`src/rtl/oled_spi_receiver_pkg.sv`:
```
`default_nettype none
// +----------------------------------------------------------------------------+
// | Package   : oled_pkg                                                       |
// | Purpose   : Shared command codes and FIFO entry type for the OLED receiver.|
// | Revision  : 1.0                                                            |
// +----------------------------------------------------------------------------+
package oled_pkg;

    localparam logic [7:0] OLED_CMD_DISPLAY_OFF = 8'hAE;
    localparam logic [7:0] OLED_CMD_DISPLAY_ON  = 8'hAF;

    typedef struct packed {
        logic       dc;
        logic [7:0] data;
    } oled_rx_byte_t;

endpackage
`default_nettype wire

```
`src/rtl/oled_spi_receiver_if.sv`:
```
`default_nettype none
// +----------------------------------------------------------------------------+
// | Interface : oled_spi_receiver_if                                           |
// | Purpose   : Valid/ready byte stream leaving the OLED SPI receiver.         |
// | Revision  : 1.0                                                            |
// +----------------------------------------------------------------------------+
interface oled_spi_receiver_if;
    logic       out_valid;
    logic       out_ready;
    logic [7:0] out_data;
    logic       out_dc;

    modport master (
        output out_valid,
        output out_data,
        output out_dc,
        input  out_ready
    );

    modport slave (
        input  out_valid,
        input  out_data,
        input  out_dc,
        output out_ready
    );
endinterface
`default_nettype wire

```
`src/rtl/oled_spi_receiver_fifo.sv`:
```
`default_nettype none
// +----------------------------------------------------------------------------+
// | Module    : oled_rx_fifo                                                   |
// | Purpose   : First-word fall-through FIFO of {dc,data} entries.             |
// | Revision  : 1.0                                                            |
// +----------------------------------------------------------------------------+
module oled_rx_fifo
    import oled_pkg::*;
#(
    parameter int DEPTH = 4
) (
    input  wire logic          clk,
    input  wire logic          reset,
    input  wire logic          clear,
    input  wire logic          push,
    input  oled_rx_byte_t      push_data,
    output logic               full,
    input  wire logic          pop,
    output logic               empty,
    output oled_rx_byte_t      head
);

    localparam int AW = (DEPTH > 1) ? $clog2(DEPTH) : 1;
    localparam int CW = AW + 1;
    localparam logic [CW-1:0] FULL_COUNT = CW'(DEPTH);

    oled_rx_byte_t  mem [DEPTH];
    logic [AW-1:0]  wr_ptr;
    logic [AW-1:0]  rd_ptr;
    logic [CW-1:0]  count;
    logic           push_ok;
    logic           pop_ok;

    assign empty   = (count == '0);
    assign full    = (count == FULL_COUNT);
    // A pop frees the slot the simultaneous push needs, so full+pop still accepts.
    assign push_ok = push && !clear && (!full || pop);
    assign pop_ok  = pop && !clear && !empty;
    assign head    = empty ? '0 : mem[rd_ptr];

    always_ff @(posedge clk) begin
        if (reset || clear) begin
            wr_ptr <= '0;
            rd_ptr <= '0;
            count  <= '0;
        end else begin
            if (push_ok) wr_ptr <= wr_ptr + AW'(1);
            if (pop_ok)  rd_ptr <= rd_ptr + AW'(1);
            if (push_ok && !pop_ok)      count <= count + CW'(1);
            else if (!push_ok && pop_ok) count <= count - CW'(1);
        end
    end

    always_ff @(posedge clk) begin
        if (push_ok) mem[wr_ptr] <= push_data;
    end

endmodule
`default_nettype wire

```
`src/rtl/oled_spi_receiver.sv`:
```
`default_nettype none
// +----------------------------------------------------------------------------+
// | Module    : oled_spi_receiver                                              |
// | Purpose   : Oversampling SPI mode-0 deserialiser with dc tag and FIFO.     |
// |             Define OLED_RX_CMD_DECODE_EN to build display on/off decode.   |
// | Revision  : 1.0                                                            |
// +----------------------------------------------------------------------------+
module oled_spi_receiver
    import oled_pkg::*;
#(
    parameter int FIFO_DEPTH  = 4,
    parameter int SYNC_STAGES = 2
) (
    input  wire logic            clk,
    input  wire logic            reset,
    input  wire logic            spi_cs,
    input  wire logic            spi_clk,
    input  wire logic            spi_mosi,
    input  wire logic            oled_dc,
    input  wire logic            oled_res,
    oled_spi_receiver_if.master  out_if,
    output logic                 overflow,
    output logic                 frame_err,
    output logic                 display_on
);

    // Bit order of the synchroniser bundle: {res, dc, mosi, sclk, cs}
    localparam logic [4:0] SYNC_IDLE = 5'b10001;

    logic [SYNC_STAGES-1:0][4:0] sync_q;
    logic [4:0]     raw_in;
    logic           sync_cs;
    logic           sync_sclk;
    logic           sync_mosi;
    logic           sync_dc;
    logic           res_low;
    logic           prev_sclk;
    logic           prev_cs;
    logic           sclk_rise;
    logic           cs_rise;
    logic [2:0]     bitcnt;
    logic [6:0]     shreg;
    logic           wr_pend;
    oled_rx_byte_t  wr_byte;
    logic           fifo_full;
    logic           fifo_empty;
    logic           pop;
    logic           push;
    oled_rx_byte_t  head;

    assign raw_in = {oled_res, oled_dc, spi_mosi, spi_clk, spi_cs};

    always_ff @(posedge clk) begin
        if (reset) sync_q <= {SYNC_STAGES{SYNC_IDLE}};
        else       sync_q <= {sync_q[SYNC_STAGES-2:0], raw_in};
    end

    assign sync_cs   = sync_q[SYNC_STAGES-1][0];
    assign sync_sclk = sync_q[SYNC_STAGES-1][1];
    assign sync_mosi = sync_q[SYNC_STAGES-1][2];
    assign sync_dc   = sync_q[SYNC_STAGES-1][3];
    assign res_low   = !sync_q[SYNC_STAGES-1][4];

    assign sclk_rise = sync_sclk && !prev_sclk && !sync_cs;
    assign cs_rise   = sync_cs && !prev_cs;

    always_ff @(posedge clk) begin
        if (reset) begin
            prev_sclk <= 1'b0;
            prev_cs   <= 1'b1;
            bitcnt    <= '0;
            shreg     <= '0;
            wr_pend   <= 1'b0;
            wr_byte   <= '0;
            frame_err <= 1'b0;
        end else begin
            prev_sclk <= sync_sclk;
            prev_cs   <= sync_cs;
            frame_err <= 1'b0;
            wr_pend   <= 1'b0;
            if (res_low) begin
                bitcnt <= '0;
            end else if (cs_rise) begin
                bitcnt    <= '0;
                frame_err <= (bitcnt != 3'd0);
            end else if (sclk_rise) begin
                shreg  <= {shreg[5:0], sync_mosi};
                bitcnt <= bitcnt + 3'd1;
                if (bitcnt == 3'd7) begin
                    wr_pend      <= 1'b1;
                    wr_byte.dc   <= sync_dc;
                    wr_byte.data <= {shreg, sync_mosi};
                end
            end
        end
    end

    assign pop  = out_if.out_valid && out_if.out_ready;
    assign push = wr_pend && !res_low;

    oled_rx_fifo #(
        .DEPTH (FIFO_DEPTH)
    ) u_fifo (
        .clk       (clk),
        .reset     (reset),
        .clear     (res_low),
        .push      (push),
        .push_data (wr_byte),
        .full      (fifo_full),
        .pop       (pop),
        .empty     (fifo_empty),
        .head      (head)
    );

    assign out_if.out_valid = !fifo_empty;
    assign out_if.out_data  = head.data;
    assign out_if.out_dc    = head.dc;

    always_ff @(posedge clk) begin
        if (reset)                          overflow <= 1'b0;
        else if (push && fifo_full && !pop) overflow <= 1'b1;
    end

`ifdef OLED_RX_CMD_DECODE_EN
    logic push_ok;
    assign push_ok = push && (!fifo_full || pop);

    // Decode only bytes that actually enter the FIFO, so dropped bytes are ignored.
    always_ff @(posedge clk) begin
        if (reset || res_low) begin
            display_on <= 1'b0;
        end else if (push_ok && !wr_byte.dc) begin
            if (wr_byte.data == OLED_CMD_DISPLAY_ON)       display_on <= 1'b1;
            else if (wr_byte.data == OLED_CMD_DISPLAY_OFF) display_on <= 1'b0;
        end
    end
`else
    assign display_on = 1'b0;
`endif

endmodule
`default_nettype wire
```
`src/flat_wrapper.sv`:
```
// flat-port wrapper written by rule: the top's interface ports become plain ports
module oled_spi_receiver_flat import oled_pkg::*;
#(
    parameter int FIFO_DEPTH  = 4,
    parameter int SYNC_STAGES = 2
)
  (clk, reset, spi_cs, spi_clk, spi_mosi, oled_dc, oled_res, overflow, frame_err, display_on, out_if_out_valid, out_if_out_data, out_if_out_dc, out_if_out_ready);
  oled_spi_receiver_if out_if_i ();
  input  wire logic clk;
  input  wire logic reset;
  input  wire logic spi_cs;
  input  wire logic spi_clk;
  input  wire logic spi_mosi;
  input  wire logic oled_dc;
  input  wire logic oled_res;
  output logic overflow;
  output logic frame_err;
  output logic display_on;
  output wire logic [$bits(out_if_i.out_valid)-1:0] out_if_out_valid;
  output wire logic [$bits(out_if_i.out_data)-1:0] out_if_out_data;
  output wire logic [$bits(out_if_i.out_dc)-1:0] out_if_out_dc;
  input wire logic [$bits(out_if_i.out_ready)-1:0] out_if_out_ready;
  assign out_if_out_valid = out_if_i.out_valid;
  assign out_if_out_data = out_if_i.out_data;
  assign out_if_out_dc = out_if_i.out_dc;
  assign out_if_i.out_ready = out_if_out_ready;
  oled_spi_receiver #(.FIFO_DEPTH(FIFO_DEPTH), .SYNC_STAGES(SYNC_STAGES)) u_core (.clk(clk), .reset(reset), .spi_cs(spi_cs), .spi_clk(spi_clk), .spi_mosi(spi_mosi), .oled_dc(oled_dc), .oled_res(oled_res), .out_if(out_if_i), .overflow(overflow), .frame_err(frame_err), .display_on(display_on));
endmodule
```
`config.mk`:
```
export PLATFORM = asap7
export DESIGN_NAME = oled_spi_receiver_flat
export DESIGN_NICKNAME = d
export VERILOG_FILES = /design/src/rtl/oled_spi_receiver_pkg.sv /design/src/rtl/oled_spi_receiver_if.sv /design/src/rtl/oled_spi_receiver_fifo.sv /design/src/rtl/oled_spi_receiver.sv /design/src/flat_wrapper.sv
export SDC_FILE = /design/constraint.sdc
export NUM_CORES = 1
export LEC_CHECK = 0
export BUFFER_PORTS_ARGS = -buffer_cell BUFx2_ASAP7_75t_R
export CAP_MARGIN = 40
export CORE_MARGIN = 2
export CORE_UTILIZATION = 40
export CORNER = BC
export DETAILED_ROUTE_END_ITERATION = 8
export HOLD_SLACK_MARGIN = 8.0
export PLACE_DENSITY_LB_ADDON = 0.08
export SLEW_MARGIN = 10
export SYNTH_ARGS = -nofsm -noshare
export SYNTH_HDL_FRONTEND = slang
export SYNTH_SLANG_ARGS = --single-unit
export TNS_END_PERCENT = 10
```
`constraint.sdc`:
```
# times in ps, capacitances in fF
create_clock -name clk -period 150 [get_ports clk]
set_input_delay 7.5 -clock clk [delete_from_list [all_inputs] [get_ports clk]]
set_output_delay 7.5 -clock clk [all_outputs]
set_load 1 [all_outputs]
```
==> results of run 1 <==
## layout by cell type, fill, tap and decap left out, types with 2 or more instances in the layout
cell | synthesis | layout
AND2x2 | 16 | 15
AND3x1 | 26 | 25
AOI21x1 | 29 | 29
BUFx2 | 14 | 40
BUFx3 | 2 | 37
BUFx4 | 0 | 9
BUFx6f | 6 | 11
DFFHQNx1 | 79 | 78
INVx1 | 38 | 37
NAND2x1 | 51 | 48
NAND2x2 | 2 | 5
NOR2x1 | 10 | 10
NOR3x1 | 3 | 2
OA211x2 | 38 | 38
OA21x2 | 24 | 24
OAI21x1 | 4 | 4
OR2x2 | 2 | 2
OR3x1 | 7 | 5
OR3x2 | 0 | 2
OR4x1 | 2 | 2
XOR2x2 | 2 | 2
## metal layers
layer / track usage (%) / wire [microns] / vias to the layer above
M1: - / - / 1349
M2: 10.7 / 378 / 1715
M3: 9.28 / 412 / 84
M4: 1.56 / 40 / 20
M5: 1.91 / 21 / 0
M6: 0 / 0 / 0
M7: 0 / 0 / -
## worst paths after layout
| path | startpoint | to | cells after the start |
|---|---|---|---|
| max | register | out_if_out_data[3] | 5 |
| min | reset | u_core.sync_mosi$_SDFF_PP0_ | 6 |
| max reg2reg | u_core.u_fifo.count[2]$_SDFFE_PP0P_ | u_core.u_fifo.mem[0][6]$_DFFE_PP_ | 6 |
| min reg2reg | u_core.sync_q[0]$_SDFF_PP1_ | u_core.sync_cs$_SDFF_PP1_ | 1 |
## synthesized netlist by cell type
library cell / instances
DFFHQNx1: 79
NAND2x1: 51
INVx1: 38
OA211x2: 38
AOI21x1: 29
AND3x1: 26
OA21x2: 24
AND2x2: 16
BUFx2: 14
NOR2x1: 10
OR3x1: 7
BUFx6f: 6
OAI21x1: 4
NOR3x1: 3
BUFx3: 2
NAND2x2: 2
OR2x2: 2
OR4x1: 2
XOR2x2: 2
AO21x1: 1
AO22x1: 1
OR2x4: 1
OR2x6: 1
OR4x2: 1
TIELOx1: 1
XNOR2x2: 1
## power groups by stage
stage               clock network [mW]  logic (mW)  registers, mW
finish                           0.494      0.0630          0.809
global route                     0.528      0.0668          0.808
CTS                              0.505      0.0622          0.808
detailed placement                   0      0.0484          0.837
global placement                     0      0.0482          0.837
floorplan                            0      0.0406          0.835
## what timing repair did
action,CTS,global route
hold buffers,25,0
gates resized for setup,12,11
pin swaps,4,7
setup endpoints to repair,54,69
setup buffers,2,1
hold endpoints to repair,24,0
## final cells by class
| cell class | instances | area (sq um) | share of cell area, % |
|---|---|---|---|
| Clock buffer | 15 | 1.56 | 2.63 |
| Inverter | 38 | 1.69 | 2.85 |
| Multi-Input combinational cell | 222 | 23.1 | 39.0 |
| Sequential cell | 79 | 23.1 | 38.9 |
| Tap cell | 80 | 2.33 | 3.94 |
| Tie cell | 1 | 0.0437 | 0.0738 |
| Timing Repair Buffer | 84 | 7.46 | 12.6 |
## flip-flops by register name (all words and copies together) (netlist names), named ones only
| signal | count |
|---|---|
| u_core.u_fifo.mem | 36 |
| u_core.wr_byte | 9 |
| u_core.shreg | 7 |
| u_core.sync_q | 7 |
| u_core.bitcnt | 3 |
| u_core.u_fifo.count | 3 |
| u_core.u_fifo.rd_ptr | 2 |
| u_core.u_fifo.wr_ptr | 2 |
| u_core.frame_err | 1 |
| u_core.overflow | 1 |
| u_core.prev_cs | 1 |
| u_core.prev_sclk | 1 |
| u_core.sync_cs | 1 |
| u_core.sync_dc | 1 |
| u_core.sync_mosi | 1 |
| u_core.wr_pend | 1 |
## cells by family after synthesis
family                 Yosys count
XOR/XNOR                         3
AND/OR/NAND/NOR                122
buffers and inverters           60
flip-flops                      79
other                            1
AO/OA/AOI/OAI                   97
## worst reg2reg max path, stage by stage (launching register included)
cell      delay [ps]
DFFHQNx1          39
BUFx3             16
OR2x6             18
OA211x2           34
BUFx6f            22
AND3x1            16
AOI21x1            9
## per-stage QoR
stage          setup WS, ps  power (mW)
3_5_place_dp          -21.9       0.885
2_1_floorplan         -13.9       0.876
6_report              -40.6        1.37
3_3_place_gp          -20.2       0.885
5_1_grt               -48.0        1.40
4_1_cts               -41.6        1.38
==> results.md, run 1 <==
- Outcome: finished, violations left
- Failing checks: negative setup slack
- Reg-to-reg slack, setup: -14 ps
- Crit share post-route: 127%
- Worst-Skew Late Latency: 47 ps
- H-tree Lvls: 3
- Crit-path slowest cell: DFFHQNx1
- Die Footprint: 228 sq um
- CP Capture Type: output port
- Combinational share of power: 4.6%
- F_max: 5.25 GHz
- Syn avg cell area: 0.137 sq um
- CTS clk-pin slew, worst paths: 17 ps
- Adder and majority cell fraction of the synthesized area: 0%
- Synth cell types: 26
- Sequential fraction of the synthesis area: 46.6%
- Final hold viol count: 0
- Cell Area, Placed: 54.8 sq um
- Worst path max stage delay: 46 ps
- Part of the power in registers: 59.2%
- CP bufs+invs: 2
- Total CTS buffers: 9
- Setup violators final: 58
- Worst-path fanout max: 17
- Net Sw Frac: 21.4%
- Syn_nets: 370
- TritonRoute pass-1 iters: 3
- Yosys top cell by area: DFFHQNx1
- Yosys warnings: 1
- Yosys reg bits: 79
- DR vias/cell: 6.10
- Kind of critical path: register to output port
- Internal Power: 1.07 mW
- Final setup margin: -40.6 ps
- Sw power: 0.292 mW
- Final WL: 852 microns
- Skew final: 2.74 ps
- Slew Limit Headroom: 79.7%
- Leakage: 43.8 nW
- Number of fill cells: 614
- XOR/XNOR Fraction of Synth Area: 0.973%
- Crit path arrival time: 183 ps
- DIE WIDTH: 15.1 microns
- DRC: 0
- Clk pwr share: 36.2%
- Hold WC Path Type: primary input to register
- Complex-gate fraction of the synthesized area: 22.2%
- Clock period minus worst slack: 191 ps
- Bufs on Longest Clock Path: 2
- Cells after DPL: 476
- GR Util All Layers: 4.82%
- Total gr overflow: 0
- Max-slew violation count: 0
- Share of cells above drive strength 1: 44.9%
- Final ANT Viol Nets: 0
- Critical path's top delay family: flip-flops
- Post-route cell area: 59.3 sq um
- CTS tree: built
- Largest net degree at the start of global routing: 20
- Post-synth top area share: 46.6%
- Buffers on Ports: 19
- Final Net Count: 443
- Combinational family with the most area after synthesis: simple AND/OR/NAND/NOR gates
- Area grow syn2layout: 19.9%
- Post-Synthesis Cells: 362
- DP HPWL: 609 microns
- Clk root buf: BUFx4
- Post-synthesis cell area: 49.4 sq um
- Simple-gate share of the synthesized area: 22.6%
- FP Rows: 40
- Slew @ Worst Pin: 64.9 ps
- Die height: 15.1 microns
- Core Util, Final: 49.8%
- Crit start category: register
- Max Cap Violations: 0
- Vias: 3168
- Max VDD drop: 9170 uV
- Fin Hold WS: 16.6 ps
- # diodes: 0
- Initial Util: 41.5%
- Total core area: 119 sq um
- Critical-path cell list: BUFx6f -> NAND2x1 -> OA211x2 -> OA21x2 -> BUFx3
- CP required: 143 ps
- P per Cell Area: 23000 nW/um^2
- First-pass GRT wire length: 1.42 mm
- Routability-driven placement congestion ratio: 0.525
- Setup tns final: -807 ps
- DRT iter0 DRCs: 56
- Vias in the first global route: 2984
- Routed wire per std cell: 1.64 microns
- # IOs: 21
- Top cells by area, synth: DFFHQNx1 (47%), NAND2x1 (9.0%), OA211x2 (9.0%)
- Clock sinks: 79
- RSZ-0062 raised after global routing: true
- Fin cells: 519
No activity file was read; power rests on OpenSTA's default activity.
==> run 2: changes to the inputs <==
Settings changed: ABC_AREA from default to 1.
==> results.md, run 2 <==
- Syn_nets: 374
- Combinational share of power: 19.6%
- DRC: 0
- Synth cell types: 28
- Post-synthesis cell area: 50.1 sq um
- Initial Util: 41.7%
- Max-slew violation count: 0
- Setup violators final: 61
- H-tree Lvls: 3
- CTS tree: built
- Clk pwr share: 30.6%
- Final hold viol count: 0
- Worst-path fanout max: 18
- Yosys top cell by area: DFFHQNx1
- Post-synth top cells: AO21x1 (83), DFFHQNx1 (79), OAI21x1 (39)
- DR vias/cell: 6.02
- Die height: 15.2 microns
- M4 routed WL: 37 microns
- Failing checks: negative setup slack
- Final setup margin: -34.5 ps
- Largest net degree at the start of global routing: 22
- GR Util All Layers: 5.02%
- Post-place setup slack: -21.2 ps
- Sw power: 0.438 mW
- Number of flip-flops in the largest register: 36
- Ys flop type: DFFHQNx1
- Leakage: 41.6 nW
- # diodes: 0
- Most common cell in the netlist: AO21x1
- Post-synth top area share: 46.0%
- Yosys warnings: 1
- Buffers on Ports: 19
- Share of cells above drive strength 1: 35.2%
- P per Cell Area: 27600 nW/um^2
- # IOs: 21
- Die Footprint: 231 sq um
- CP Capture Type: output port
- Yosys reg bits: 79
- Cells after DPL: 485
- Slew Limit Headroom: 83.3%
- Bufs on Longest Clock Path: 2
- Crit start category: register
- Final Net Count: 455
- M3 wire len: 428 microns
- Max Cap Violations: 0
- Final WL: 890 microns
- Most common cell after layout, fill and taps aside: AO21x1
- Vias: 3204
- Area of the multi-input gates: 23.7 sq um
- RSZ-0062 raised after global routing: true
- CTS clk-pin slew, worst paths: 18 ps
- Synth async-reset ratio: 0%
- Total gr overflow: 0
- Most flops, register: u_core.u_fifo.mem
- Top cells by area, synth: DFFHQNx1 (46%), AO21x1 (15%), OAI21x1 (9.1%)
- Clock period minus worst slack: 184 ps
- Number of fill cells: 640
- Total core area: 120 sq um
- Wl on M2: 402 microns
- Routed wire per std cell: 1.67 microns
- DRT iter0 DRCs: 40
- Post-Synthesis Cells: 366
- Area grow syn2layout: 22.0%
- Crit share post-route: 123%
- Final ANT Viol Nets: 0
- CP required: 143 ps
- Syn avg cell area: 0.137 sq um
- GR Util M3: 9.70%
- Kind of critical path: register to output port
- Sequential fraction of the synthesis area: 46.0%
- Outcome: finished, violations left
- TritonRoute pass-1 iters: 4
- Skew final: 2.86 ps
- Max VDD drop: 13300 uV
- Total CTS buffers: 9
- Crit path arrival time: 177 ps
- Regs by FF count: u_core.u_fifo.mem: 36 flops, u_core.wr_byte: 9 flops
- F_max: 5.42 GHz
- DP HPWL: 635 microns
- Routability-driven placement congestion ratio: 0.527
- M4 usage: 1.58%
- Part of the power in registers: 49.8%
- Clock sinks: 79
- Vias in the first global route: 3204
- Net Sw Frac: 26.0%
- Internal Power: 1.25 mW
- Hold WC Path Type: primary input to register
- Most frequent cells in the layout: AO21x1 (83), DFFHQNx1 (78), BUFx3 (41)
- Clk root buf: BUFx4
- First-pass GRT wire length: 1.49 mm
- FP Rows: 40
- GRT busiest layer: M2
- DIE WIDTH: 15.2 microns
- Worst-Skew Late Latency: 47 ps
- Register area: 23.1 sq um
- Slew @ Worst Pin: 53.3 ps
- Grt M2 use: 11.4%
- Fin cells: 532
## run 2: cell types whose count changed in the layout (fill, tap and decap cells not counted), moves of 13 or more
cell,previous run,this run
OA21x2,24,11
NOR2x1,10,29
AND3x1,25,9
INVx1,37,19
NAND2x1,48,12
OAI21x1,4,39
OA211x2,38,1
AO21x1,1,83
## run 2: layout make-up
| class | count | share of cell area [%] |
|---|---|---|
| Tie cell | 1 | 0.0717 |
| Clock buffer | 14 | 2.51 |
| Inverter | 26 | 2.20 |
| Clock inverter | 2 | 0.239 |
| Tap cell | 80 | 3.82 |
| Timing Repair Buffer | 96 | 14.6 |
| Multi-Input combinational cell | 234 | 38.8 |
| Sequential cell | 79 | 37.8 |
## run 2: stage by stage
step           hold WS (ps)  utilization [%]  area, sq um  total power, mW  TNS [ps]
4_1_cts                8.45             50.6         60.8             1.69     -1204
2_1_floorplan          9.65                -         50.1             1.04      -871
5_1_grt                9.37             50.8         61.0             1.74     -1571
3_5_place_dp           21.4             47.0         56.4             1.14      -801
6_report               9.21             50.8         61.0             1.68     -1187
3_3_place_gp           21.4             47.0         56.4             1.14      -784
## run 2: timing repair
item                                    CTS  global route
endpoints found under the setup margin   64            65
setup buffers                             5             1
gates resized for setup                  16             4
endpoints found under the hold margin    26             0
hold buffers                             24             0
pin swaps                                17             2
cloned                                    1             0
## run 2: power groups by stage
stage | registers, mW | logic (mW) | clock network, mW
CTS | 0.839 | 0.325 | 0.526
global route | 0.840 | 0.348 | 0.550
finish | 0.840 | 0.330 | 0.515
detailed placement | 0.870 | 0.272 | 0
floorplan | 0.868 | 0.172 | 0
global placement | 0.870 | 0.271 | 0
## run 2: final timing paths
path	startpoint	endpoint	slack (ps)	cells past startpoint
worst max-delay path	register	out_if_out_dc	-34	5
worst min-delay path	reset	u_core.sync_q[6]$_SDFF_PP0_	9	5
worst max register to register	u_core.u_fifo.count[2]$_SDFFE_PP0P_	u_core.u_fifo.mem[1][0]$_DFFE_PP_	-27	8
worst min register to register	u_core.sync_q[0]$_SDFF_PP1_	u_core.sync_cs$_SDFF_PP1_	31	1
## run 2: logic make-up (layout without fill, tap and decap cells)
kind of cell,Yosys count,count (layout),share of synthesized area (%)
AOI/OAI and AO/OA,153,153,30.5
DFF,79,79,46.0
and+or+nand+nor,78,78,15.6
buffers and inverters,52,138,6.87
xor gates and xnor gates,3,3,0.961
other,1,1,0.0874
## run 2: layer usage
metal,share of wire (%),vias up
M1,-,1377
M2,45,1734
M3,48,71
M4,4.2,20
M5,2.2,2
M6,0,0
M7,0,-
## run 2: critical path: stages (launching register included)
cell      delay [ps]
DFFHQNx1          44
BUFx4f            25
AO21x1            19
AO21x1            17
AOI21x1            8
BUFx2             14
==> run 3: changes to the inputs <==
Settings changed: ABC_AREA 1 to default, SKIP_CTS_REPAIR_TIMING from default to 1.
Clock period 150 ps to 204 ps, I/O delays scaled along.
==> results.md, run 3 (same netlist as run 1, synthesis figures left out) <==
- Setup violators final: 0
- Final setup margin: 6.73 ps
- Routed wire per std cell: 1.72 microns
- Critical path's top delay family: flip-flops
- Most common cell after layout, fill and taps aside: DFFHQNx1
- Core Util, Final: 47.4%
- M4 usage: 1.75%
- Number of flip-flops in the largest register: 36
- CTS tree: built
- Part of the power in registers: 54.4%
- Die height: 15.1 microns
- Final ANT Viol Nets: 0
- Hold WC Path Type: primary input to register
- Final WL: 845 microns
- F_max: 5.07 GHz
- Routability-driven placement congestion ratio: 0.535
- RSZ-0062 raised after global routing: false
- Reg-to-reg slack, setup: 18 ps
- Net Sw Frac: 20.8%
- Regs by FF count: u_core.u_fifo.mem: 36 flops, u_core.wr_byte: 9 flops
- Clk root buf: BUFx4
- CP Capture Type: output port
- Bufs on Longest Clock Path: 2
- Grt M2 use: 10.3%
- GRT busiest layer: M2
- CP bufs+invs: 2
- DP HPWL: 570 microns
- # diodes: 0
- Outcome: completed
- P per Cell Area: 19400 nW/um^2
- Max VDD drop: 7230 uV
- Total gr overflow: 0
- DRC: 0
- Clock period minus worst slack: 197 ps
- Sw power: 0.227 mW
- Crit share post-route: 96.7%
- Leakage: 39.6 nW
- GR Util M3: 7.71%
- Clk pwr share: 41.9%
- Die Footprint: 228 sq um
- Total CTS buffers: 9
- CTS clk-pin slew, worst paths: 18 ps
- H-tree Lvls: 3
- Combinational share of power: 3.7%
- Buffers on Ports: 19
- Crit path arrival time: 187 ps
- Max-slew violation count: 0
- Most flops, register: u_core.u_fifo.mem
- DR vias/cell: 6.24
- Clock sinks: 79
- FP Rows: 40
- Initial Util: 41.5%
- Worst-Skew Late Latency: 47 ps
- Post-place setup slack: 13.1 ps
- Critical-path cell list: BUFx10 -> NAND2x1 -> OA211x2 -> OA21x2 -> BUFx2
- Crit start category: register
- Largest net degree at the start of global routing: 37
- Vias in the first global route: 2660
- Share of cells above drive strength 1: 39.6%
- Total core area: 119 sq um
- Worst path max stage delay: 50 ps
- Crit-path slowest cell: DFFHQNx2
- Kind of critical path: register to output port
- CP required: 194 ps
- Skew final: 2.53 ps
- Most frequent cells in the layout: DFFHQNx1 (78), NAND2x1 (51), BUFx2 (45)
- Internal Power: 0.866 mW
- Area grow syn2layout: 14.1%
- # IOs: 21
- Final Net Count: 415
- Max Cap Violations: 0
- Slew @ Worst Pin: 100 ps
- GR Util All Layers: 4.33%
- Slew Limit Headroom: 68.8%
- First-pass GRT wire length: 1.29 mm
- TritonRoute pass-1 iters: 3
- Worst-path fanout max: 9
- DIE WIDTH: 15.1 microns
- Vias: 3071
- DRT iter0 DRCs: 70
- Final hold viol count: 0
==> run 3: cell count changes in the layout (fill, tap and decap cells not counted), sizes merged, moves of 24 or more <==
cell | before | now
OAI21 | 39 | 4
NOR2 | 34 | 10
NAND2 | 18 | 53
OA211 | 1 | 38
BUF | 110 | 72
AO21 | 83 | 1
==> run 3: area by class of cell <==
| type | instances | area [sq um] |
|---|---|---|
| Clock buffer | 16 | 2.13 |
| Fill cell | 591 | 62.6 |
| Inverter | 38 | 1.68 |
| Multi-Input combinational cell | 222 | 22.6 |
| Sequential cell | 79 | 23.1 |
| Tap cell | 80 | 2.33 |
| Tie cell | 1 | 0.0437 |
| Timing Repair Buffer | 56 | 4.52 |
==> run 3: path summary, 6_finish.rpt <==
kind,end,cells after the start,start
setup / recovery,out_if_out_data[7],5,register
hold / removal,u_core.sync_q[4]$_SDFF_PP1_,5,oled_res
setup reg to reg,u_core.u_fifo.mem[0][3]$_DFFE_PP_,4,u_core.u_fifo.count[0]$_SDFFE_PP0P_
hold reg to reg,u_core.sync_cs$_SDFF_PP1_,1,u_core.sync_q[0]$_SDFF_PP1_
==> run 3: worst min-delay path, delay by kind of cell <==
family / cells / cell delay, ps
AND/OR/NAND/NOR: 1 / 14
buffers and inverters: 4 / 47
==> run 3: per-stage QoR <==
stage               total power [mW]  setup TNS (ps)  area [sq um]  hold slack (ps)  cells
floorplan                      0.644               0          49.4             12.4    362
global placement               0.646               0          51.7             24.0    446
detailed placement             0.647               0          51.7             24.1    446
CTS                             1.09           -58.1          53.8            -29.2    462
global route                    1.12               0          56.4             9.08    492
finish                          1.09               0          56.4             11.8    492
==> run 3: metal layers <==
| metal | part of all wire (%) | up-vias | wire, microns |
|---|---|---|---|
| M1 | - | 1295 | - |
| M2 | 46 | 1663 | 385 |
| M3 | 46 | 91 | 390 |
| M4 | 5.7 | 22 | 48 |
| M5 | 2.4 | 0 | 20 |
| M6 | 0 | 0 | 0 |
| M7 | 0 | - | 0 |
==> run 3: power groups by stage <==
stage                     sequential, mW  combinational, mW  clock [mW]
final                              0.594             0.0403       0.458
after global routing               0.594             0.0426       0.482
after CTS                          0.594             0.0304       0.466
after detailed placement           0.616             0.0304           0
after global placement             0.616             0.0300           0
after floorplan                    0.614             0.0299           0
